Note: the PDK is modified. The flow below ran on ASAP7 with modified .lib files, in which the cells' delays, pin capacitances and power were randomly rescaled. The results are therefore not those of the original ASAP7. The other PDK files (.lef, .gds, wire RC) are unchanged.

<file path="config.mk">
export PLATFORM = asap7
export DESIGN_NAME = fast_square_sweep_ctrl
export DESIGN_NICKNAME = d
export VERILOG_FILES = /design/src/rtl/fast_square_pkg.sv /design/src/rtl/fast_square_strobe_counter.sv /design/src/rtl/fast_square_sweep_ctrl.sv
export SDC_FILE = /design/constraint.sdc
export NUM_CORES = 1
export LEC_CHECK = 0
export ABC_AREA = 1
export BC_NLDM_LIB_FILES = /design/modified/asap7sc7p5t_AO_RVT_FF_nldm_211120.lib /design/modified/asap7sc7p5t_INVBUF_RVT_FF_nldm_220122.lib /design/modified/asap7sc7p5t_OA_RVT_FF_nldm_211120.lib /design/modified/asap7sc7p5t_SIMPLE_RVT_FF_nldm_211120.lib /design/modified/asap7sc7p5t_SEQ_RVT_FF_nldm_220123.lib
export BUFFER_PORTS_ARGS = -buffer_cell BUFx2_ASAP7_75t_R
export CORE_MARGIN = 1
export CORE_UTILIZATION = 63
export CORNER = BC
export CTS_BUF_LIST = BUFx4_ASAP7_75t_R
export DETAILED_ROUTE_END_ITERATION = 10
export PLACE_DENSITY = 0.84
export SYNTH_ARGS = -nofsm -noshare
export SYNTH_HDL_FRONTEND = slang
export SYNTH_SLANG_ARGS = --single-unit
export TNS_END_PERCENT = 1
</file>
<file path="constraint.sdc">
# times in ps, capacitances in fF
create_clock -name clock -period 470 [get_ports clock]
set_clock_uncertainty 20 [all_clocks]
set_input_delay 47 -clock clock [delete_from_list [all_inputs] [get_ports clock]]
set_output_delay 47 -clock clock [all_outputs]
set_load 3 [all_outputs]
</file>
<file path="src/rtl/fast_square_pkg.sv">
// Shared types and constants for the fast-square sweep controller.
// Feature macro used by the top: FAST_SQUARE_SWEEP_CONTINUOUS_EN.
package fast_square_pkg;

   localparam int CNT_W_DEF = 16;
   localparam int STEP_W    = 8;

   typedef enum logic [2:0] {
      S_IDLE,
      S_FLUSH,
      S_SETTLE,
      S_RECORD,
      S_STEP
   } sweep_state_e;

endpackage

</file>
<file path="src/rtl/fast_square_strobe_counter.sv">
// Saturating event counter with synchronous clear and a terminal-count hit flag.
// hit_o is high on the cycle the tc_i-th enabled event is seen.
module fast_square_strobe_counter #(
   parameter int CNT_W = 16
) (
   input  logic             clock,
   input  logic             reset,
   input  logic             clr_i,
   input  logic             en_i,
   input  logic [CNT_W-1:0] tc_i,
   output logic             hit_o
);

   logic [CNT_W-1:0] count_q, count_d;

   always_comb begin
      count_d = count_q;
      if (clr_i) begin
         count_d = '0;
      end else if (en_i && (count_q != '1)) begin
         count_d = count_q + CNT_W'(1);
      end
   end

   always_ff @(posedge clock or negedge reset) begin
      if (!reset) begin
         count_q <= '0;
      end else begin
         count_q <= count_d;
      end
   end

   // Widened compare so tc_i == 0 never hits and the all-ones count cannot wrap.
   assign hit_o = en_i && (({1'b0, count_q} + (CNT_W+1)'(1)) == {1'b0, tc_i});

endmodule

</file>
<file path="src/rtl/fast_square_sweep_ctrl.sv">
// Frequency-sweep sequencer for the fast-square comb/decimate chain: flush, settle, record, step.
// Define FAST_SQUARE_SWEEP_CONTINUOUS_EN for a free-running sweep that restarts after the last step.
module fast_square_sweep_ctrl
   import fast_square_pkg::*;
#(
   parameter int NUM_STEPS      = 32,
   parameter int FLUSH_CYCLES   = 4,
   parameter int SETTLE_STROBES = 202,
   parameter int RECORD_STROBES = 64,
   parameter int CNT_W          = CNT_W_DEF
) (
   input  logic              clock,
   input  logic              reset,
   input  logic              start,
   input  logic              abort,
   input  logic              strobe_in,
   output logic              dsp_reset_out,
   output logic              record_out,
   output logic              freq_step_out,
   output logic [STEP_W-1:0] step_idx,
   output logic              busy,
   output logic              done
);

   localparam logic [STEP_W-1:0] LAST_STEP = STEP_W'(NUM_STEPS - 1);

   sweep_state_e      state_q, state_d;
   logic [STEP_W-1:0] step_q, step_d;
   logic              done_q, done_d;
   logic              dsp_q, rec_q, fstep_q, busy_q;
   logic              cnt_clr, cnt_en, cnt_hit;
   logic [CNT_W-1:0]  cnt_tc;

   // One counter serves all timed states: clock cycles in FLUSH, strobes in SETTLE/RECORD.
   always_comb begin
      cnt_en = 1'b0;
      cnt_tc = CNT_W'(RECORD_STROBES);
      case (state_q)
         S_FLUSH: begin
            cnt_en = 1'b1;
            cnt_tc = CNT_W'(FLUSH_CYCLES);
         end
         S_SETTLE: begin
            cnt_en = strobe_in;
            cnt_tc = CNT_W'(SETTLE_STROBES);
         end
         S_RECORD: begin
            cnt_en = strobe_in;
            cnt_tc = CNT_W'(RECORD_STROBES);
         end
         default: ;
      endcase
   end

   assign cnt_clr = (state_d != state_q);

   fast_square_strobe_counter #(
      .CNT_W (CNT_W)
   ) u_counter (
      .clock (clock),
      .reset (reset),
      .clr_i (cnt_clr),
      .en_i  (cnt_en),
      .tc_i  (cnt_tc),
      .hit_o (cnt_hit)
   );

   always_comb begin
      state_d = state_q;
      step_d  = step_q;
      done_d  = 1'b0;
      case (state_q)
         S_IDLE: begin
            if (start) begin
               state_d = S_FLUSH;
               step_d  = '0;
            end
         end
         S_FLUSH: begin
            if (cnt_hit) state_d = S_SETTLE;
         end
         S_SETTLE: begin
            if ((SETTLE_STROBES == 0) || cnt_hit) state_d = S_RECORD;
         end
         S_RECORD: begin
            if (cnt_hit) state_d = S_STEP;
         end
         S_STEP: begin
            if (step_q == LAST_STEP) begin
               done_d = 1'b1;
`ifdef FAST_SQUARE_SWEEP_CONTINUOUS_EN
               state_d = S_FLUSH;
               step_d  = '0;
`else
               state_d = S_IDLE;
`endif
            end else begin
               state_d = S_FLUSH;
               step_d  = step_q + STEP_W'(1);
            end
         end
         default: state_d = S_IDLE;
      endcase
      // Abort overrides everything, including a simultaneous start or sweep completion.
      if (abort) begin
         state_d = S_IDLE;
         step_d  = step_q;
         done_d  = 1'b0;
      end
   end

   always_ff @(posedge clock or negedge reset) begin
      if (!reset) begin
         state_q <= S_IDLE;
         step_q  <= '0;
         done_q  <= 1'b0;
         dsp_q   <= 1'b0;
         rec_q   <= 1'b0;
         fstep_q <= 1'b0;
         busy_q  <= 1'b0;
      end else begin
         state_q <= state_d;
         step_q  <= step_d;
         done_q  <= done_d;
         dsp_q   <= (state_d == S_FLUSH);
         rec_q   <= (state_d == S_RECORD);
         fstep_q <= (state_d == S_STEP);
         busy_q  <= (state_d != S_IDLE);
      end
   end

   assign dsp_reset_out = dsp_q;
   assign record_out    = rec_q;
   assign freq_step_out = fstep_q;
   assign step_idx      = step_q;
   assign busy          = busy_q;
   assign done          = done_q;

endmodule

</file>
<file path="asap7_excerpts/config.mk">
# Excerpt of asap7/config.mk
# A value set with ?= is a default, which the design's own settings replace.
export DONT_USE_CELLS          = *x1p*_ASAP7* *xp*_ASAP7*
export DONT_USE_CELLS          += SDF* ICG*
export PLACE_DENSITY ?= 0.60
export MIN_ROUTING_LAYER       ?= M2
export MIN_CLK_ROUTING_LAYER   ?= M4
export MAX_ROUTING_LAYER       ?= M7
</file>
<file path="asap7_excerpts/tech.lef">
# Excerpt of asap7/lef/asap7_tech_1x_201209.lef
LAYER M1
  TYPE ROUTING ;
  DIRECTION VERTICAL ;
  PITCH 0.036 ;
  WIDTH 0.018 ;
END M1
LAYER M2
  TYPE ROUTING ;
  DIRECTION HORIZONTAL ;
  WIDTH 0.018 ;
  PITCH 0.045 0.036 ;
END M2
LAYER M3
  TYPE ROUTING ;
  DIRECTION VERTICAL ;
  PITCH 0.036 ;
  WIDTH 0.018 ;
END M3
LAYER M4
  TYPE ROUTING ;
  DIRECTION HORIZONTAL ;
  PITCH 0.048 ;
  WIDTH 0.024 ;
END M4
LAYER M5
  TYPE ROUTING ;
  DIRECTION VERTICAL ;
  PITCH 0.048 ;
  WIDTH 0.024 ;
END M5
LAYER M6
  TYPE ROUTING ;
  DIRECTION HORIZONTAL ;
  PITCH 0.064 ;
  WIDTH 0.032 ;
END M6
LAYER M7
  TYPE ROUTING ;
  DIRECTION VERTICAL ;
  PITCH 0.064 ;
  WIDTH 0.032 ;
  TYPE ROUTING ;
  DIRECTION VERTICAL ;
END M7
# Excerpt of asap7/lef/asap7sc7p5t_28_R_1x_220121a.lef
SITE asap7sc7p5t
  CLASS CORE ;
  SIZE 0.054 BY 0.270 ;
END asap7sc7p5t
</file>
<file path="asap7_excerpts/setRC.tcl">
# Excerpt of asap7/setRC.tcl
# kohm/um and fF/um, for estimates until the routed wires are extracted.
set_layer_rc -layer M2 -resistance 4.62311E-02 -capacitance 1.84542E-01
set_layer_rc -layer M3 -resistance 3.63251E-02 -capacitance 1.53955E-01
set_layer_rc -layer M4 -resistance 2.03083E-02 -capacitance 1.89434E-01
set_layer_rc -layer M5 -resistance 1.93005E-02 -capacitance 1.71593E-01
set_layer_rc -layer M6 -resistance 1.18619E-02 -capacitance 1.76146E-01
set_layer_rc -layer M7 -resistance 1.25311E-02 -capacitance 1.47030E-01
set_wire_rc -signal -resistance 3.23151E-02 -capacitance 1.73323E-01
set_wire_rc -clock -resistance 5.13971E-02 -capacitance 1.44549E-01
</file>
<file path="asap7_excerpts/modified/cells.lib">
/* Modified .lib (not the original ASAP7 values) */
/* Excerpt of the modified library that the flow read. It holds, for a selection of cell families,
   the type with the most instances after synthesis of run 1. Some cells of the worst setup path
   after layout of run 1 are included. Some of that path's arcs have their delay table, with only
   the index points near the path's slews and loads. Further tables are examples, with their first
   few index points only. All files have the units and conditions of the first. Everything else is
   left out. */
/* /design/modified/asap7sc7p5t_AO_RVT_FF_nldm_211120.lib (modified) */
library (asap7sc7p5t_AO_RVT_FF_nldm_211120) {
  delay_model : table_lookup;
  capacitive_load_unit (1,ff);
  leakage_power_unit : "1pW";
  time_unit : "1ps";
  voltage_unit : "1V";
  input_threshold_pct_fall : 50;
  input_threshold_pct_rise : 50;
  nom_voltage : 0.77;
  output_threshold_pct_fall : 50;
  output_threshold_pct_rise : 50;
  slew_lower_threshold_pct_fall : 10;
  slew_lower_threshold_pct_rise : 10;
  slew_upper_threshold_pct_fall : 90;
  slew_upper_threshold_pct_rise : 90;
  lu_table_template (delay_template_7x7_x1) {
    variable_1 : input_net_transition;
    variable_2 : total_output_net_capacitance;
  }
  cell (AO21x1_ASAP7_75t_R) {
    area : 0.08748;
    leakage_power () {
      value : 39.3672;
    }
    pin (Y) {
      direction : output;
      function : "(A1 * A2) + (B)";
      max_capacitance : 46.08;
    }
    pin (A1) {
      direction : input;
      capacitance : 0.601408;
      rise_capacitance : 0.601408;
      fall_capacitance : 0.593249;
    }
    pin (A2) {
      direction : input;
      capacitance : 0.615148;
      rise_capacitance : 0.615148;
      fall_capacitance : 0.614981;
    }
    pin (B) {
      direction : input;
      capacitance : 0.615429;
      rise_capacitance : 0.608013;
      fall_capacitance : 0.615429;
    }
  }
  cell (AOI21x1_ASAP7_75t_R) {
    area : 0.11664;
    pin (Y) {
      direction : output;
      function : "(!A1 * !B) + (!A2 * !B)";
      max_capacitance : 23.04;
      timing () {
        related_pin : "A2";
        timing_sense : negative_unate;
        timing_type : combinational;
        cell_rise (delay_template_7x7_x1) {
          index_1 ("5, 10, 20, 40, 80");
          index_2 ("0.72, 1.44, 2.88, 5.76, 11.52");
          values ( \
            "9.1669, 11.4199, 15.8983, 24.745, 42.3957", \
            "10.6183, 12.902, 17.3766, 26.2191, 43.9474", \
            "12.8072, 15.4458, 20.2831, 29.213, 46.9156", \
            "15.9561, 19.1526, 24.7814, 34.7554, 52.7487", \
            "20.5728, 24.6185, 31.6617, 43.5925, 63.8189" \
          );
        }
      }
    }
    pin (A1) {
      direction : input;
      capacitance : 1.2026;
      rise_capacitance : 1.18658;
      fall_capacitance : 1.2026;
    }
    pin (A2) {
      direction : input;
      capacitance : 1.05708;
      rise_capacitance : 1.05617;
      fall_capacitance : 1.05708;
    }
    pin (B) {
      direction : input;
      capacitance : 1.20437;
      rise_capacitance : 1.20437;
      fall_capacitance : 1.20196;
    }
  }
}
/* /design/modified/asap7sc7p5t_INVBUF_RVT_FF_nldm_220122.lib (modified) */
library (asap7sc7p5t_INVBUF_RVT_FF_nldm_211120) {
  lu_table_template (delay_template_7x7_x1) {
    variable_1 : input_net_transition;
    variable_2 : total_output_net_capacitance;
  }
  cell (BUFx2_ASAP7_75t_R) {
    area : 0.0729;
    leakage_power () {
      value : 46.0987;
    }
    pin (Y) {
      direction : output;
      function : "A";
      max_capacitance : 92.16;
    }
    pin (A) {
      direction : input;
      capacitance : 0.536649;
      rise_capacitance : 0.536649;
      fall_capacitance : 0.536337;
    }
  }
  cell (BUFx6f_ASAP7_75t_R) {
    area : 0.1458;
    pin (Y) {
      direction : output;
      function : "A";
      max_capacitance : 184.32;
      timing () {
        related_pin : "A";
        timing_sense : positive_unate;
        timing_type : combinational;
        cell_fall (delay_template_7x7_x1) {
          index_1 ("20, 40, 80");
          index_2 ("11.52, 23.04, 46.08");
          values ( \
            "22.4586, 27.696, 37.7058", \
            "27.4601, 32.8104, 42.8553", \
            "34.542, 40.0794, 50.1612" \
          );
        }
      }
    }
    pin (A) {
      direction : input;
      capacitance : 1.23984;
      rise_capacitance : 1.23984;
      fall_capacitance : 1.23655;
    }
  }
  cell (INVx1_ASAP7_75t_R) {
    area : 0.04374;
    leakage_power () {
      value : 21.8529;
    }
    pin (Y) {
      direction : output;
      function : "!A";
      max_capacitance : 46.08;
      timing () {
        related_pin : "A";
        timing_sense : negative_unate;
        timing_type : combinational;
        cell_fall (delay_template_7x7_x1) {
          index_1 ("5, 10, 20");
          index_2 ("0.72, 1.44, 2.88, 5.76");
          values ( \
            "5.25679, 7.14424, 10.8969, 18.3671", \
            "6.61968, 8.88912, 12.7341, 20.1316", \
            "8.33437, 11.3794, 16.082, 23.7991" \
          );
        }
      }
    }
    pin (A) {
      direction : input;
      capacitance : 0.69739;
      rise_capacitance : 0.697352;
      fall_capacitance : 0.69739;
    }
  }
}
/* /design/modified/asap7sc7p5t_OA_RVT_FF_nldm_211120.lib (modified) */
library (asap7sc7p5t_OA_RVT_FF_nldm_211120) {
  lu_table_template (delay_template_7x7_x1) {
    variable_1 : input_net_transition;
    variable_2 : total_output_net_capacitance;
  }
  cell (OA21x2_ASAP7_75t_R) {
    area : 0.10206;
    leakage_power () {
      value : 94.7144;
    }
    pin (Y) {
      direction : output;
      function : "(A1 * B) + (A2 * B)";
      max_capacitance : 92.16;
      timing () {
        related_pin : "A1";
        timing_sense : positive_unate;
        timing_type : combinational;
        cell_rise (delay_template_7x7_x1) {
          index_1 ("5, 10, 20");
          index_2 ("1.44, 2.88, 5.76");
          values ( \
            "28.7198, 33.3666, 41.3262", \
            "31.4034, 36.0513, 44.0047", \
            "36.5485, 41.1486, 49.0858" \
          );
        }
      }
    }
    pin (A1) {
      direction : input;
      capacitance : 0.556521;
      rise_capacitance : 0.549108;
      fall_capacitance : 0.556521;
    }
    pin (A2) {
      direction : input;
      capacitance : 0.583641;
      rise_capacitance : 0.583641;
      fall_capacitance : 0.583579;
    }
    pin (B) {
      direction : input;
      capacitance : 0.572689;
      rise_capacitance : 0.572689;
      fall_capacitance : 0.566327;
    }
  }
}
/* /design/modified/asap7sc7p5t_SIMPLE_RVT_FF_nldm_211120.lib (modified) */
library (asap7sc7p5t_SIMPLE_RVT_FF_nldm_250407) {
  lu_table_template (delay_template_7x7) {
    variable_1 : input_net_transition;
    variable_2 : total_output_net_capacitance;
  }
  power_lut_template (power_template_7x7) {
    variable_1 : input_transition_time;
    variable_2 : total_output_net_capacitance;
  }
  cell (AND2x2_ASAP7_75t_R) {
    area : 0.08748;
    cell_leakage_power : 58.4893;
    leakage_power () {
      value : 58.4893;
    }
    pin (Y) {
      direction : output;
      function : "(A * B)";
      max_capacitance : 92.16;
      timing () {
        related_pin : "A";
        timing_sense : positive_unate;
        timing_type : combinational;
        cell_rise (delay_template_7x7) {
          index_1 ("5, 10, 20");
          index_2 ("1.44, 2.88, 5.76");
          values ( \
            "18.4713, 21.6342, 27.0901", \
            "19.7043, 22.8641, 28.3128", \
            "21.9046, 25.0812, 30.5461" \
          );
        }
      }
    }
    pin (A) {
      direction : input;
      capacitance : 0.571182;
      rise_capacitance : 0.571182;
      fall_capacitance : 0.559778;
    }
    pin (B) {
      direction : input;
      capacitance : 0.582781;
      rise_capacitance : 0.5819;
      fall_capacitance : 0.582781;
    }
  }
  cell (NAND2x1_ASAP7_75t_R) {
    area : 0.08748;
    cell_leakage_power : 43.8137;
    leakage_power () {
      value : 43.8137;
    }
    pin (Y) {
      direction : output;
      function : "(!A) + (!B)";
      max_capacitance : 46.08;
    }
    pin (A) {
      direction : input;
      capacitance : 0.938713;
      rise_capacitance : 0.938713;
      fall_capacitance : 0.90942;
    }
    pin (B) {
      direction : input;
      capacitance : 0.940078;
      rise_capacitance : 0.938678;
      fall_capacitance : 0.940078;
    }
  }
  cell (NAND2x2_ASAP7_75t_R) {
    area : 0.1458;
    pin (Y) {
      direction : output;
      function : "(!A) + (!B)";
      max_capacitance : 92.16;
      timing () {
        related_pin : "A";
        timing_sense : negative_unate;
        timing_type : combinational;
        cell_rise (delay_template_7x7) {
          index_1 ("20, 40");
          index_2 ("2.88, 5.76, 11.52");
          values ( \
            "21.9824, 28.1503, 39.7725", \
            "29.2533, 37.2965, 50.2755" \
          );
        }
      }
    }
    pin (A) {
      direction : input;
      capacitance : 1.82621;
      rise_capacitance : 1.82621;
      fall_capacitance : 1.77149;
    }
    pin (B) {
      direction : input;
      capacitance : 1.93293;
      rise_capacitance : 1.92962;
      fall_capacitance : 1.93293;
    }
  }
  cell (NOR2x1_ASAP7_75t_R) {
    area : 0.08748;
    cell_leakage_power : 23.3952;
    leakage_power () {
      value : 23.3952;
    }
    pin (Y) {
      direction : output;
      function : "(!A * !B)";
      max_capacitance : 46.08;
      internal_power () {
        related_pin : "B";
        rise_power (power_template_7x7) {
          index_1 ("5, 10, 20");
          index_2 ("0.72, 1.44, 2.88");
          values ( \
            "0.576949, 0.590283, 0.601006", \
            "0.562125, 0.573182, 0.587754", \
            "0.559505, 0.565116, 0.574409" \
          );
        }
      }
    }
    pin (A) {
      direction : input;
      capacitance : 0.969602;
      rise_capacitance : 0.936948;
      fall_capacitance : 0.969602;
    }
    pin (B) {
      direction : input;
      capacitance : 0.982729;
      rise_capacitance : 0.982729;
      fall_capacitance : 0.980985;
    }
  }
  cell (NOR3x1_ASAP7_75t_R) {
    area : 0.16038;
    pin (Y) {
      direction : output;
      function : "(!A * !B * !C)";
      max_capacitance : 46.08;
      timing () {
        related_pin : "A";
        timing_sense : negative_unate;
        timing_type : combinational;
        cell_rise (delay_template_7x7) {
          index_1 ("10, 20, 40");
          index_2 ("0.72, 1.44");
          values ( \
            "10.9521, 13.7905", \
            "13.288, 17.0243", \
            "16.3597, 21.1611" \
          );
        }
      }
    }
    pin (A) {
      direction : input;
      capacitance : 1.27735;
      rise_capacitance : 1.27735;
      fall_capacitance : 1.27316;
    }
    pin (B) {
      direction : input;
      capacitance : 1.24288;
      rise_capacitance : 1.19903;
      fall_capacitance : 1.24288;
    }
    pin (C) {
      direction : input;
      capacitance : 1.20791;
      rise_capacitance : 1.15929;
      fall_capacitance : 1.20791;
    }
  }
  cell (OR2x2_ASAP7_75t_R) {
    area : 0.08748;
    cell_leakage_power : 61.9434;
    leakage_power () {
      value : 61.9434;
    }
    pin (Y) {
      direction : output;
      function : "(A) + (B)";
      max_capacitance : 92.16;
      timing () {
        related_pin : "A";
        timing_sense : positive_unate;
        timing_type : combinational;
        cell_rise (delay_template_7x7) {
          index_1 ("5, 10");
          index_2 ("1.44, 2.88, 5.76");
          values ( \
            "24.7108, 28.7855, 35.9686", \
            "27.4108, 31.4749, 38.6714" \
          );
        }
      }
    }
    pin (A) {
      direction : input;
      capacitance : 0.459295;
      rise_capacitance : 0.449209;
      fall_capacitance : 0.459295;
    }
    pin (B) {
      direction : input;
      capacitance : 0.457634;
      rise_capacitance : 0.457634;
      fall_capacitance : 0.457177;
    }
  }
  cell (TIEHIx1_ASAP7_75t_R) {
    area : 0.04374;
    cell_leakage_power : 0.397829;
    leakage_power () {
      value : 0.397829;
    }
    pin (H) {
      direction : output;
      function : "1";
    }
  }
  cell (XOR2x2_ASAP7_75t_R) {
    area : 0.16038;
    cell_leakage_power : 88.3232;
    leakage_power () {
      value : 88.3232;
    }
    pin (Y) {
      direction : output;
      function : "(A * !B) + (!A * B)";
      max_capacitance : 92.16;
      timing () {
        related_pin : "A";
        timing_sense : non_unate;
        timing_type : combinational;
        cell_fall (delay_template_7x7) {
          index_1 ("20, 40");
          index_2 ("5.76, 11.52");
          values ( \
            "34.8045, 43.2735", \
            "41.1738, 49.6733" \
          );
        }
      }
      internal_power () {
        related_pin : "B";
        rise_power (power_template_7x7) {
          index_1 ("5, 10");
          index_2 ("1.44, 2.88, 5.76");
          values ( \
            "2.07407, 2.09573, 2.13147", \
            "2.05443, 2.08047, 2.10875" \
          );
        }
      }
    }
    pin (A) {
      direction : input;
      capacitance : 0.985868;
      rise_capacitance : 0.909532;
      fall_capacitance : 0.985868;
    }
    pin (B) {
      direction : input;
      capacitance : 1.07092;
      rise_capacitance : 1.07092;
      fall_capacitance : 1.06445;
    }
  }
}
/* /design/modified/asap7sc7p5t_SEQ_RVT_FF_nldm_220123.lib (modified) */
library (asap7sc7p5t_SEQ_RVT_FF_nldm_220123) {
  lu_table_template (delay_template_7x7) {
    variable_1 : input_net_transition;
    variable_2 : total_output_net_capacitance;
  }
  power_lut_template (passive_power_template_7x1) {
    variable_1 : input_transition_time;
  }
  cell (DFFASRHQNx1_ASAP7_75t_R) {
    area : 0.37908;
    leakage_power () {
      value : 120.123;
    }
    pin (QN) {
      direction : output;
      function : "IQN";
      max_capacitance : 46.08;
      timing () {
        related_pin : "CLK";
        timing_sense : non_unate;
        timing_type : rising_edge;
        cell_rise (delay_template_7x7) {
          index_1 ("5, 10, 20, 40");
          index_2 ("2.88, 5.76, 11.52");
          values ( \
            "46.7685, 56.5432, 73.1709", \
            "48.3117, 58.0845, 74.7495", \
            "51.0465, 60.8223, 77.481", \
            "55.0141, 64.7892, 81.4411" \
          );
        }
      }
    }
    pin (CLK) {
      direction : input;
      capacitance : 0.39749;
      rise_capacitance : 0.39749;
      fall_capacitance : 0.397337;
      internal_power () {
        when : "(!D * !RESETN * !SETN * !QN)";
        rise_power (passive_power_template_7x1) {
          index_1 ("5, 10");
          values ( \
            "0.337845, 0.332957" \
          );
        }
      }
    }
    pin (D) {
      direction : input;
      capacitance : 0.492509;
      rise_capacitance : 0.492509;
      fall_capacitance : 0.490204;
    }
    pin (RESETN) {
      direction : input;
      capacitance : 0.634298;
      rise_capacitance : 0.634298;
      fall_capacitance : 0.632239;
    }
    pin (SETN) {
      direction : input;
      capacitance : 0.919923;
      rise_capacitance : 0.918067;
      fall_capacitance : 0.919923;
    }
    ff (IQN,IQNN) {
      clear : "!SETN";
      clocked_on : "CLK";
      next_state : "!D";
      preset : "!RESETN";
    }
  }
}
</file>
The following results are with the modified .lib, not the original.
Word level (Yosys, flattened, before mapping)
Cells that the tools add are included.
{ "totals": {"reg_bits": 32, "latch_bits": 0, "ramBits": 0, "romBits": 0, "input_bits": 5, "out_inout_bits": 13, "word_cells": 50, "mem_count": 0} }
{ "op_classes": {"add_sub_neg": 3, "multipliers": 0, "div": 0, "magnitude_cmp": 0, "n_eq_ne": 13, "shifts": 0, "n_mux": 17, "n_bitwise": 1, "n_reduce_logical": 8} }
{ "ops": {"columns": ["operator", "count"], "rows": [
  ["16-bit two-way mux", 2],
  ["8-bit one-hot mux with 2 select lines", 2],
  ["16-bit by 1-bit adder with 17-bit output, second input constant", 1],
  ["17-bit by 8-bit equality test with 1-bit output", 1],
  ["16-bit by 1-bit adder with 16-bit output, second input constant", 1],
  ["8-bit two-way mux", 2],
  ["16-bit != test, second input constant", 1],
  ["3-bit two-way mux", 5],
  ["3-bit one-hot mux with 5 select lines", 1],
  ["3-bit by 2-bit equality test with 1-bit output, second input constant", 3],
  ["8-bit by 1-bit adder with 8-bit output, second input constant", 1],
  ["8-bit by 5-bit equality test with 1-bit output, second input constant", 1],
  ["3-bit by 1-bit equality test with 1-bit output, second input constant", 2],
  ["3-bit equality test, second input constant", 2],
  ["1-bit two-way mux", 4],
  ["2-bit != test, second input constant", 2],
  ["4-bit AND reduction", 1],
  ["2-bit nonzero test", 2],
  ["3-bit zero test", 1],
  ["3-bit != test", 1],
  ["3-bit nonzero test", 1],
  ["1-bit logical AND", 2],
  ["1-bit one-hot mux with 2 select lines", 1],
  ["2-bit OR reduction", 1],
  ["1-bit NOT", 1]
]} }

Longest topological paths before layout
Gate-level depths: netlist of run 1.
{ "depth": {"word_depth": 9, "ltp_mapped": 14, "mapped_depth_nobuf": 13} }

Cells and area by module
From an unflattened synthesis of run 1, not the netlist that was laid out.
{ "unflattened": {"hier_cells": 281, "area_unflattened_um2": 37.266} }
{ "modules_own_cells": {"columns": ["module", "n_inst", "cells_each", "area_each_um2", "seq_area_each_um2"], "rows": [
  ["fast_square_strobe_counter", 1, 166, 22.118, 6.065],
  ["fast_square_sweep_ctrl", 1, 115, 15.149, 5.686]
]} }

Worst setup path before layout of run 1
No wires, ideal clock.
{ "synth_path": {"path_type": "reg-to-reg", "start": "register u_counter.count_q[0]", "end": "register u_counter.count_q[10]", "setup_time_ps": 15.8, "arrival_time_ps": 385.4, "t_required_ps": 434.2, "setup_slack_ps": 48.8, "path_stages_with_launch": 14, "path_buffers": 2, "synth_period_minus_slack_ps": 421.2, "path_cell_list": "DFFASRHQNx1 > NOR2x2 > NAND2x2 > NOR2x2 > NAND3x1 > XNOR2x2 > NAND2x1 > NOR3x1 > AND2x2 > AO21x1 > AO21x1 > BUFx6f > BUFx4 > NOR3x2"} }
{ "synth_via": {"elab_chain_cells": 8, "word_cells_on_any_way": 15, "classes_between": "2 x add/sub; 3 x eq/ne; 7 x mux; 3 x reduce/logical"} }
{ "synth_rtl": {"columns": ["item", "line_no", "text"], "rows": [
  ["from (decl)", "fast_square_strobe_counter.sv:14", "logic [CNT_W-1:0] count_q, count_d;"],
  ["from (signal assigned)", "fast_square_strobe_counter.sv:29", "count_q <= count_d;"],
  ["16-bit by 1-bit adder with 17-bit output", "fast_square_strobe_counter.sv:34", "assign hit_o = en_i && (({1'b0, count_q} + (CNT_W+1)'(1)) == {1'b0, tc_i});"],
  ["17-bit by 8-bit equality test with 1-bit output", "fast_square_strobe_counter.sv:34", null],
  ["1-bit logical AND", "fast_square_strobe_counter.sv:34", null],
  ["3-bit two-way mux, on equally long branches", "fast_square_sweep_ctrl.sv:86, fast_square_sweep_ctrl.sv:80, fast_square_sweep_ctrl.sv:83", null],
  ["3-bit one-hot mux with 5 select lines", "fast_square_sweep_ctrl.sv:72", "case (state_q)"],
  ["3-bit two-way mux", "fast_square_sweep_ctrl.sv:105", "if (abort) begin"],
  ["3-bit != test", "fast_square_sweep_ctrl.sv:55", "assign cnt_clr = (state_d != state_q);"],
  ["16-bit two-way mux or 2-bit nonzero test (tied branches)", null, null]
]} }
Parallel ways exist; a longest one is shown, timed or not. The select of a mux whose other input is x is not followed.
A chain may end at the register's enable or synchronous reset.

Worst setup path after layout of run 1
{ "layout_path": {"start": "register u_counter.count_q[0]", "end": "register u_counter.count_q[2]"} }
{ "layout_via": {"elab_chain_cells": 8, "word_cells_on_any_way": 15, "classes_between": "2 x add/sub; 3 x eq/ne; 7 x mux; 3 x reduce/logical"} }
{ "layout_rtl": {"columns": ["item", "line_no", "text"], "rows": [
  ["16-bit by 1-bit adder with 17-bit output *", "fast_square_strobe_counter.sv:34", null],
  ["17-bit by 8-bit equality test with 1-bit output *", "fast_square_strobe_counter.sv:34", null],
  ["1-bit logical AND *", "fast_square_strobe_counter.sv:34", null],
  ["3-bit two-way mux, on equally long branches", "fast_square_sweep_ctrl.sv:86, fast_square_sweep_ctrl.sv:80, fast_square_sweep_ctrl.sv:83", null],
  ["3-bit one-hot mux with 5 select lines *", "fast_square_sweep_ctrl.sv:72", null],
  ["3-bit two-way mux *", "fast_square_sweep_ctrl.sv:105", null],
  ["named net state_d[0]", "fast_square_sweep_ctrl.sv:27", "sweep_state_e state_q, state_d;"],
  ["3-bit != test *", "fast_square_sweep_ctrl.sv:55", null],
  ["16-bit two-way mux or 2-bit nonzero test (tied branches)", null, null]
]} }
Mark *: on every way through the listed nets, which the timed path passes. The rest lies on a longest branch. The select of a mux whose other input is x is not followed.

The excerpt's cells in the synthesized netlist of run 1
{ "synth_cells_by_type": {"columns": ["cell_type", "count", "total_area_um2"], "rows": [
  ["INVx1", 42, 1.837],
  ["NOR2x1", 36, 3.149],
  ["DFFASRHQNx1", 31, 11.751],
  ["AO21x1", 20, 1.750],
  ["NAND2x1", 16, 1.400],
  ["AOI21x1", 15, 1.750],
  ["AND2x2", 15, 1.312],
  ["XOR2x2", 14, 2.245],
  ["NOR3x1", 11, 1.764],
  ["NAND2x2", 3, 0.437],
  ["OA21x2", 3, 0.306],
  ["BUFx2", 2, 0.146],
  ["BUFx6f", 1, 0.146],
  ["OR2x2", 1, 0.087],
  ["TIEHIx1", 1, 0.044],
  ["other types (20)", 58, 9.229],
  ["all cells", 269, 37.354]
]} }

Slew, load and delay along the final worst setup path of run 1
Extracted parasitics: loads include the wires, and delays are computed at the effective capacitance, not at the whole load.
{ "layout_launch": {"path_type": "reg-to-reg", "launch_clock_arrival_ps": 42.4} }
{ "layout_arcs": {"columns": ["cell_type", "pins", "edge_in_out", "wire_delay_in_ps", "input_transition_ps", "load_cap_fF", "cell_delay_ps", "out_arrival_ps"], "rows": [
  ["DFFASRHQNx1", "CLK -> QN", "rise -> rise", 0.0, 15.2, 5.17, 57.3, 99.7],
  ["NOR2x2", "A -> Y", "rise -> fall", 0.3, 42.2, 6.53, 32.2, 132.2],
  ["NAND2x2", "A -> Y", "fall -> rise", 0.6, 38.9, 3.99, 31.8, 164.7],
  ["NOR2x2", "A -> Y", "rise -> fall", 0.3, 35.9, 8.59, 34.0, 198.9],
  ["XNOR2x2", "B -> Y", "fall -> rise", 0.7, 44.2, 1.43, 32.8, 232.3],
  ["INVx1", "A -> Y", "rise -> fall", 0.1, 11.0, 2.20, 11.1, 243.6],
  ["NAND3x1", "C -> Y", "fall -> rise", 0.2, 15.3, 1.69, 25.6, 269.3],
  ["NOR3x1", "B -> Y", "rise -> fall", 0.3, 31.7, 3.08, 30.3, 300.0],
  ["AOI21x1", "A2 -> Y", "fall -> rise", 0.2, 35.0, 1.04, 16.5, 316.6],
  ["NOR2x1", "B -> Y", "rise -> fall", 0.1, 20.0, 1.14, 14.3, 331.0],
  ["AOI21x1", "A2 -> Y", "fall -> rise", 0.1, 15.5, 4.14, 22.7, 353.9],
  ["XOR2x2", "A -> Y", "rise -> fall", 0.4, 36.5, 11.35, 47.6, 401.9],
  ["BUFx6f", "A -> Y", "fall -> fall", 0.4, 39.8, 25.75, 30.2, 432.5],
  ["NOR3x1", "A -> Y", "fall -> rise", 7.2, 38.2, 0.85, 16.9, 456.7]
]} }
{ "layout_path_end": {"arrival_time_ps": 456.8, "t_required_ps": 477.6, "setup_slack_ps": 20.9} }

The following results are with the modified .lib, not the original.
==> flow_metrics.py, run 1 <==
metrics = {
    "run_status": {
        "status": "finished clean",
    },
    "clock_tree": {
        "clockRootBuffer": "BUFx4",
        "clk_pin_slew_ps": 15,
        "cts.sink_count": 31,
        "clock_latency_ps": 43,
        "cts_tree": "done",
        "cts_buffer_depth": 2,
        "h-tree-depth": 2,
        "cts_resized": 0,
        "cts_buffers": 5,
    },
    "synth": {
        "syn_area_um2": 37.4,
        "ys_types": 35,
        "ys_top_cells_by_area": "DFFASRHQNx1, NOR3x2, NOR2x1, XOR2x2, INVx1",
        "synth_warnings": 1,
        "ys_seq_area_frac": 0.315,
        "yosys.area.top_type": "DFFASRHQNx1",
        "netlist_instances": 269,
        "avgSynthCellArea_um2": 0.139,
        "async_reset_ff_frac": 1.00,
        "synth_ff_type": "DFFASRHQNx1",
        "netlist.area_leader.share": 0.315,
        "synth_seq_cells": 31,
    },
    "critical_path": {
        "crit_type": "register to register",
        "slowest_stage": "DFFASRHQNx1",
        "cp.arrival_ps": 457,
        "critPathMaxFanout": 12,
        "critPathMaxStageDelay_ps": 57,
        "required_ps": 478,
        "rrSetupSlack_ps": 21,
        "crit_end": "u_counter.count_q[2]",
        "r2r_start": "u_counter.count_q[0]",
        "path_buf_inv": 2,
        "crit_path_end_kind": "register",
        "cp-startpoint": "u_counter.count_q[0]",
        "worstRegToRegCells": 13,
        "start_kind": "register",
        "crit_family": "simple AND/OR/NAND/NOR gates",
        "r2r_end": "u_counter.count_q[2]",
        "cp.depth": 13,
        "cp_cell_sequence": "NOR2x2 -> NAND2x2 -> NOR2x2 -> XNOR2x2 -> INVx1 -> NAND3x1 -> NOR3x1 -> AOI21x1 -> NOR2x1 -> AOI21x1 -> XOR2x2 -> BUFx6f -> NOR3x1",
    },
    "detailed_routing": {
        "wl_um": 572,
        "via_count": 2347,
        "wl_per_cell_um": 1.50,
        "drtAntennaViolNets": 0,
        "route.detailed.drc": 0,
        "wl_m4_um": 41,
        "dr.pass1.iters": 3,
        "drtIter0Drc": 23,
        "via_per_inst": 6.16,
        "wl_m2_um": 231,
        "top_layer": "M5",
        "wl_m3_um": 283,
    },
    "floorplan": {
        "io-pin-count": 18,
        "fp.dieW_um": 9.70,
        "rows": 28,
        "die_h_um": 9.70,
        "die_area_um2": 94.1,
        "core-area_um2": 58.0,
        "start_util": 0.644,
    },
    "run": {
        "drv_cap": 0,
    },
    "timing": {
        "fmax_mhz": 2230,
        "min_period_over_period": 0.956,
        "setup_viol": 0,
        "rsz0062_at_grt": "false",
        "slew_headroom": 0.717,
        "hold_viol": 0,
        "fin_crit_ps": 449,
        "tns_ps": 0,
        "worstMarginPinSlew_ps": 90.5,
        "final_max_slew_viol_count": 0,
    },
    "finish": {
        "n_antenna_cell": 0,
        "final_nets": 329,
        "area_growth_pct": 12.6,
        "fin_util": 0.726,
        "drive_above_1_share": 0.286,
        "layout_commonest_cell": "INVx1",
        "layout_common_cells": "INVx1, NOR2x1, DFFASRHQNx1, TIEHIx1, AO21x1",
    },
    "power_and_ir_drop": {
        "power_density_nw_per_um2": 5900,
        "vdd_drop_max_uv": 1480,
        "power_leakage_nw": 11.9,
        "switchingPower_mw": 0.0914,
        "internal-power_mw": 0.157,
        "swShare": 0.369,
        "comb_power_share": 0.416,
        "total_power_mw": 0.248,
        "pwr-share-clk": 0.265,
        "seq_power_share": 0.319,
    },
    "global_routing": {
        "overflow": 0,
        "grtUsageTotal": 0.0786,
        "grt_max_degree": 32,
        "grt_pass1_wl_um": 983,
        "grt_pass1_vias": 2101,
    },
    "placement": {
        "gp_congestion": 0.580,
        "place.port_buffers": 17,
        "dp_hpwl_um": 456,
    },
    "worst_hold_path": {
        "hold_class": "input pin to register",
    },
}
==> worst min path at each step <==
stage	cells past startpoint	to	slack [ps]	startpoint
floorplan	0	busy	10	reset
global placement	1	step_idx[2]	21	step_idx[2]
detailed placement	1	step_idx[2]	21	step_idx[2]
global route	2	state_q[0]	0.9	abort
CTS	2	state_q[0]	0.4	abort
finish	2	state_q[0]	1	abort
==> cell usage after synthesis (2+ instances only) <==
library cell / number
AOI22x1: 2
INVx2: 2
XNOR2x2: 4
NOR3x2: 11
OA21x2: 3
INVx1: 42
BUFx2: 2
NAND2x2: 3
XOR2x2: 14
DFFASRHQNx1: 31
NOR3x1: 11
AND3x1: 12
AOI21x1: 15
NOR2x2: 6
AO21x1: 20
AND4x1: 3
NAND2x1: 16
AND2x2: 15
NOR2x1: 36
NAND3x1: 6
==> state kept, by name (all words and copies together), names as in the netlist <==
signal             flops
u_counter.count_q     16
step_idx               8
freq_step_out          1
state_q                2
record_out             1
done                   1
busy                   1
dsp_reset_out          1
==> through the flow <==
| stage | std cells | hold slack (ps) | setup slack, ps | cell area, um2 |
|---|---|---|---|---|
| after floorplan | 299 | 9.93 | 48.8 | 38.7 |
| after global placement | 372 | 21.0 | 30.5 | 41.3 |
| after detailed placement | 372 | 21.3 | 27.2 | 41.3 |
| after CTS | 381 | 0.387 | 23.8 | 42.1 |
| after global routing | 381 | 0.929 | 6.23 | 42.1 |
| final | 381 | 1.41 | 20.9 | 42.1 |
==> worst reg2reg max path, stage by stage, from the launching register on <==
cell and delay, ps:
DFFASRHQNx1 57, NOR2x2 33, NAND2x2 32, NOR2x2 34
XNOR2x2 33, INVx1 11, NAND3x1 26, NOR3x1 31
AOI21x1 17, NOR2x1 14, AOI21x1 23, XOR2x2 48
BUFx6f 31, NOR3x1 24
==> cells by family after synthesis <==
kind of cell    count (synthesis)  synth area share
xor+xnor                       19            0.0820
compound gates                 44             0.126
buf+inv                        51            0.0777
other cells                     1           0.00117
flops                          31             0.315
simple gates                  123             0.399
==> layer usage <==
layer  vias to the layer above  global-route usage
M1                         921                   -
M2                        1289               0.193
M3                         109               0.151
M4                          28              0.0181
M5                           0              0.0224
M6                           0                   0
M7                           -                   0
==> final cells by class <==
class / count / area, um2
multi-input cells: 186 / 22.7
flip-flops and latches: 31 / 11.8
well taps: 56 / 1.63
clock inverters: 3 / 0.160
repair buffers: 25 / 2.04
inverters: 44 / 1.95
clock buffers: 5 / 0.510
fillers: 293 / 15.9
tie cells: 31 / 1.36
==> timing repair <==
item | 4_1_cts | 5_1_grt
endpoints found under the hold margin | 15 | 0
hold buffers | 1 | 0
setup endpoints to repair | 0 | 0
setup buffers | 0 | 0
==> power groups by stage <==
stage          sequential [mW]  combinational, mW  clock, mW
3_3_place_gp            0.0807              0.102          0
2_1_floorplan           0.0798             0.0958          0
5_1_grt                 0.0797              0.107     0.0688
4_1_cts                 0.0792              0.103     0.0667
3_5_place_dp            0.0808              0.103          0
6_report                0.0791              0.103     0.0657
Power figures use the tool's default switching activity.
==> run 2: changes to the inputs <==
- CORE_ASPECT_RATIO: unset -> 0.7
The following results are with the modified .lib, not the original.
==> run 2 against run 1 <==
Net effect: via count up 1.7%; critical path depth did not move; clock power is 0.8% higher; global-route usage rose by 0.94 points; highest routed layer unchanged; sequential share of layout area rose by 0.31 points; setup slack gained 16 ps; die area is 0.52% higher; count of clock-buffer cells in the layout stayed put; wire length up 7.0%; fmax up 3.7%; non-clock buffer count shrank 2; cell count down 3.1%.
==> flow_metrics.py, run 2 (same netlist as run 1, synthesis figures left out) <==
metrics = {
    "timing": {
        "final_max_slew_viol_count": 0,
        "tns_ps": 0,
        "hold_viol": 0,
        "fin_crit_ps": 433,
        "setup_viol": 0,
        "fmax_mhz": 2310,
        "rsz0062_at_grt": "false",
        "min_period_over_period": 0.921,
        "slew_headroom": 0.721,
        "setup_slack_ps": 37.1,
        "worstMarginPinSlew_ps": 89.2,
    },
    "detailed_routing": {
        "wl_m4_um": 58,
        "wl_um": 612,
        "wl_m3_um": 281,
        "wl_m2_um": 258,
        "route.detailed.drc": 0,
        "via_per_inst": 6.47,
        "via_count": 2387,
        "dr.pass1.iters": 2,
        "drtIter0Drc": 50,
        "wl_per_cell_um": 1.66,
        "drtAntennaViolNets": 0,
    },
    "worst_hold_path": {
        "hold_class": "input pin to register",
    },
    "clock_tree": {
        "cts_resized": 0,
        "cts.sink_count": 31,
        "cts_buffer_depth": 2,
        "clock_latency_ps": 43,
        "cts_tree": "done",
        "h-tree-depth": 2,
        "cts_buffers": 5,
        "postCtsSetupRepairBufs": 0,
        "cts_hold_buf": 1,
        "clk_pin_slew_ps": 15,
        "clockRootBuffer": "BUFx4",
    },
    "floorplan": {
        "die_area_um2": 94.6,
        "fp.dieW_um": 11.2,
        "die_h_um": 8.44,
        "io-pin-count": 18,
        "core-area_um2": 56.7,
        "start_util": 0.659,
        "rows": 23,
    },
    "global_routing": {
        "overflow": 0,
        "grt_pass1_vias": 2226,
        "grtUsageTotal": 0.0880,
        "grt_pass1_wl_um": 1050,
        "grt_max_degree": 32,
    },
    "finish": {
        "layout_commonest_cell": "INVx1",
        "final_nets": 327,
        "n_antenna_cell": 0,
        "top_register": "u_counter.count_q",
        "drive_above_1_share": 0.285,
        "area_growth_pct": 11.4,
        "layout_common_cells": "INVx1, NOR2x1, DFFASRHQNx1, TIEHIx1, AO21x1",
        "largest_reg_flops": 16,
    },
    "power_and_ir_drop": {
        "internal-power_mw": 0.156,
        "power_leakage_nw": 11.8,
        "total_power_mw": 0.249,
        "seq_power_share": 0.322,
        "switchingPower_mw": 0.0925,
        "comb_power_share": 0.412,
        "vdd_drop_max_uv": 2640,
        "pwr-share-clk": 0.266,
        "power_density_nw_per_um2": 5980,
        "swShare": 0.372,
    },
    "placement": {
        "gp_congestion": 0.544,
        "place.port_buffers": 17,
        "dp_hpwl_um": 479,
        "preCtsSetupSlack_ps": 45.4,
    },
    "critical_path": {
        "critPathMaxFanout": 12,
        "crit_type": "register to register",
        "start_kind": "register",
        "required_ps": 479,
        "cp_cell_sequence": "NOR2x2 -> NAND2x2 -> NOR2x2 -> NAND3x1 -> XNOR2x2 -> NAND2x1 -> NOR3x1 -> AOI21x1 -> NOR2x1 -> AOI21x1 -> XOR2x2 -> BUFx6f -> NOR3x1",
        "slowest_stage": "DFFASRHQNx1",
        "cp.arrival_ps": 441,
        "crit_path_end_kind": "register",
        "critPathMaxStageDelay_ps": 57,
    },
    "run_status": {
        "status": "finished clean",
    },
    "run": {
        "drv_cap": 0,
    },
}
[run 2: cell types whose count changed in the layout (fill, tap and decap cells not counted)]
cell   previous run  this run
BUFx3             5         3
INVx2             2         4
INVx1            44        43
INVx3             1         0
[run 2: worst paths after layout]
path	start	to	slack, ps	cells after the start
worst max-delay path	u_counter.count_q[0]	u_counter.count_q[3]	37	13
worst min-delay path	abort	state_q[0]	2	2
worst max register to register	u_counter.count_q[0]	u_counter.count_q[3]	37	13
worst min register to register	step_idx[2]	step_idx[2]	21	1
max in group asynchronous	reset	state_q[0]	402	2
min in group asynchronous	reset	step_idx[2]	9	2
[run 2: power by group through the flow]
stage	logic [mW]	clock network, mW	registers (mW)
finish	0.102	0.0662	0.0800
global route	0.107	0.0695	0.0805
CTS	0.103	0.0669	0.0799
detailed placement	0.102	0	0.0815
global placement	0.102	0	0.0814
floorplan	0.0958	0	0.0798
[run 2: metal layers]
layer | share of wire | global-route usage | vias up
M7 | 0 | 0 | -
M4 | 0.095 | 0.0271 | 19
M1 | - | - | 915
M2 | 0.42 | 0.217 | 1325
M5 | 0.023 | 0.0238 | 0
M6 | 0 | 0 | 0
M3 | 0.46 | 0.163 | 128
[run 2: layout make-up]
type	count	area, um2
multi-input combinational	186	22.7
tap	46	1.34
clock inverter	3	0.160
fill	308	15.1
inverter	44	1.95
tie	31	1.36
timing repair buffer	23	1.87
clock buffer	5	0.510
sequential	31	11.8
[run 2: worst max-delay path, delay by kind of cell, from the launching register on]
family | cells | cell delay (ps)
compound gates | 2 | 39
xor+xnor | 2 | 67
buf+inv | 1 | 21
flops | 1 | 57
simple gates | 8 | 198
[run 2: stage by stage]
step	instances	util	area (um2)	hold WS (ps)
floorplan	299	-	38.7	9.93
global placement	360	0.721	40.9	21.1
detailed placement	360	0.721	40.9	21.2
CTS	369	0.734	41.6	0.672
global route	369	0.734	41.6	0.317
finish	369	0.734	41.6	1.65
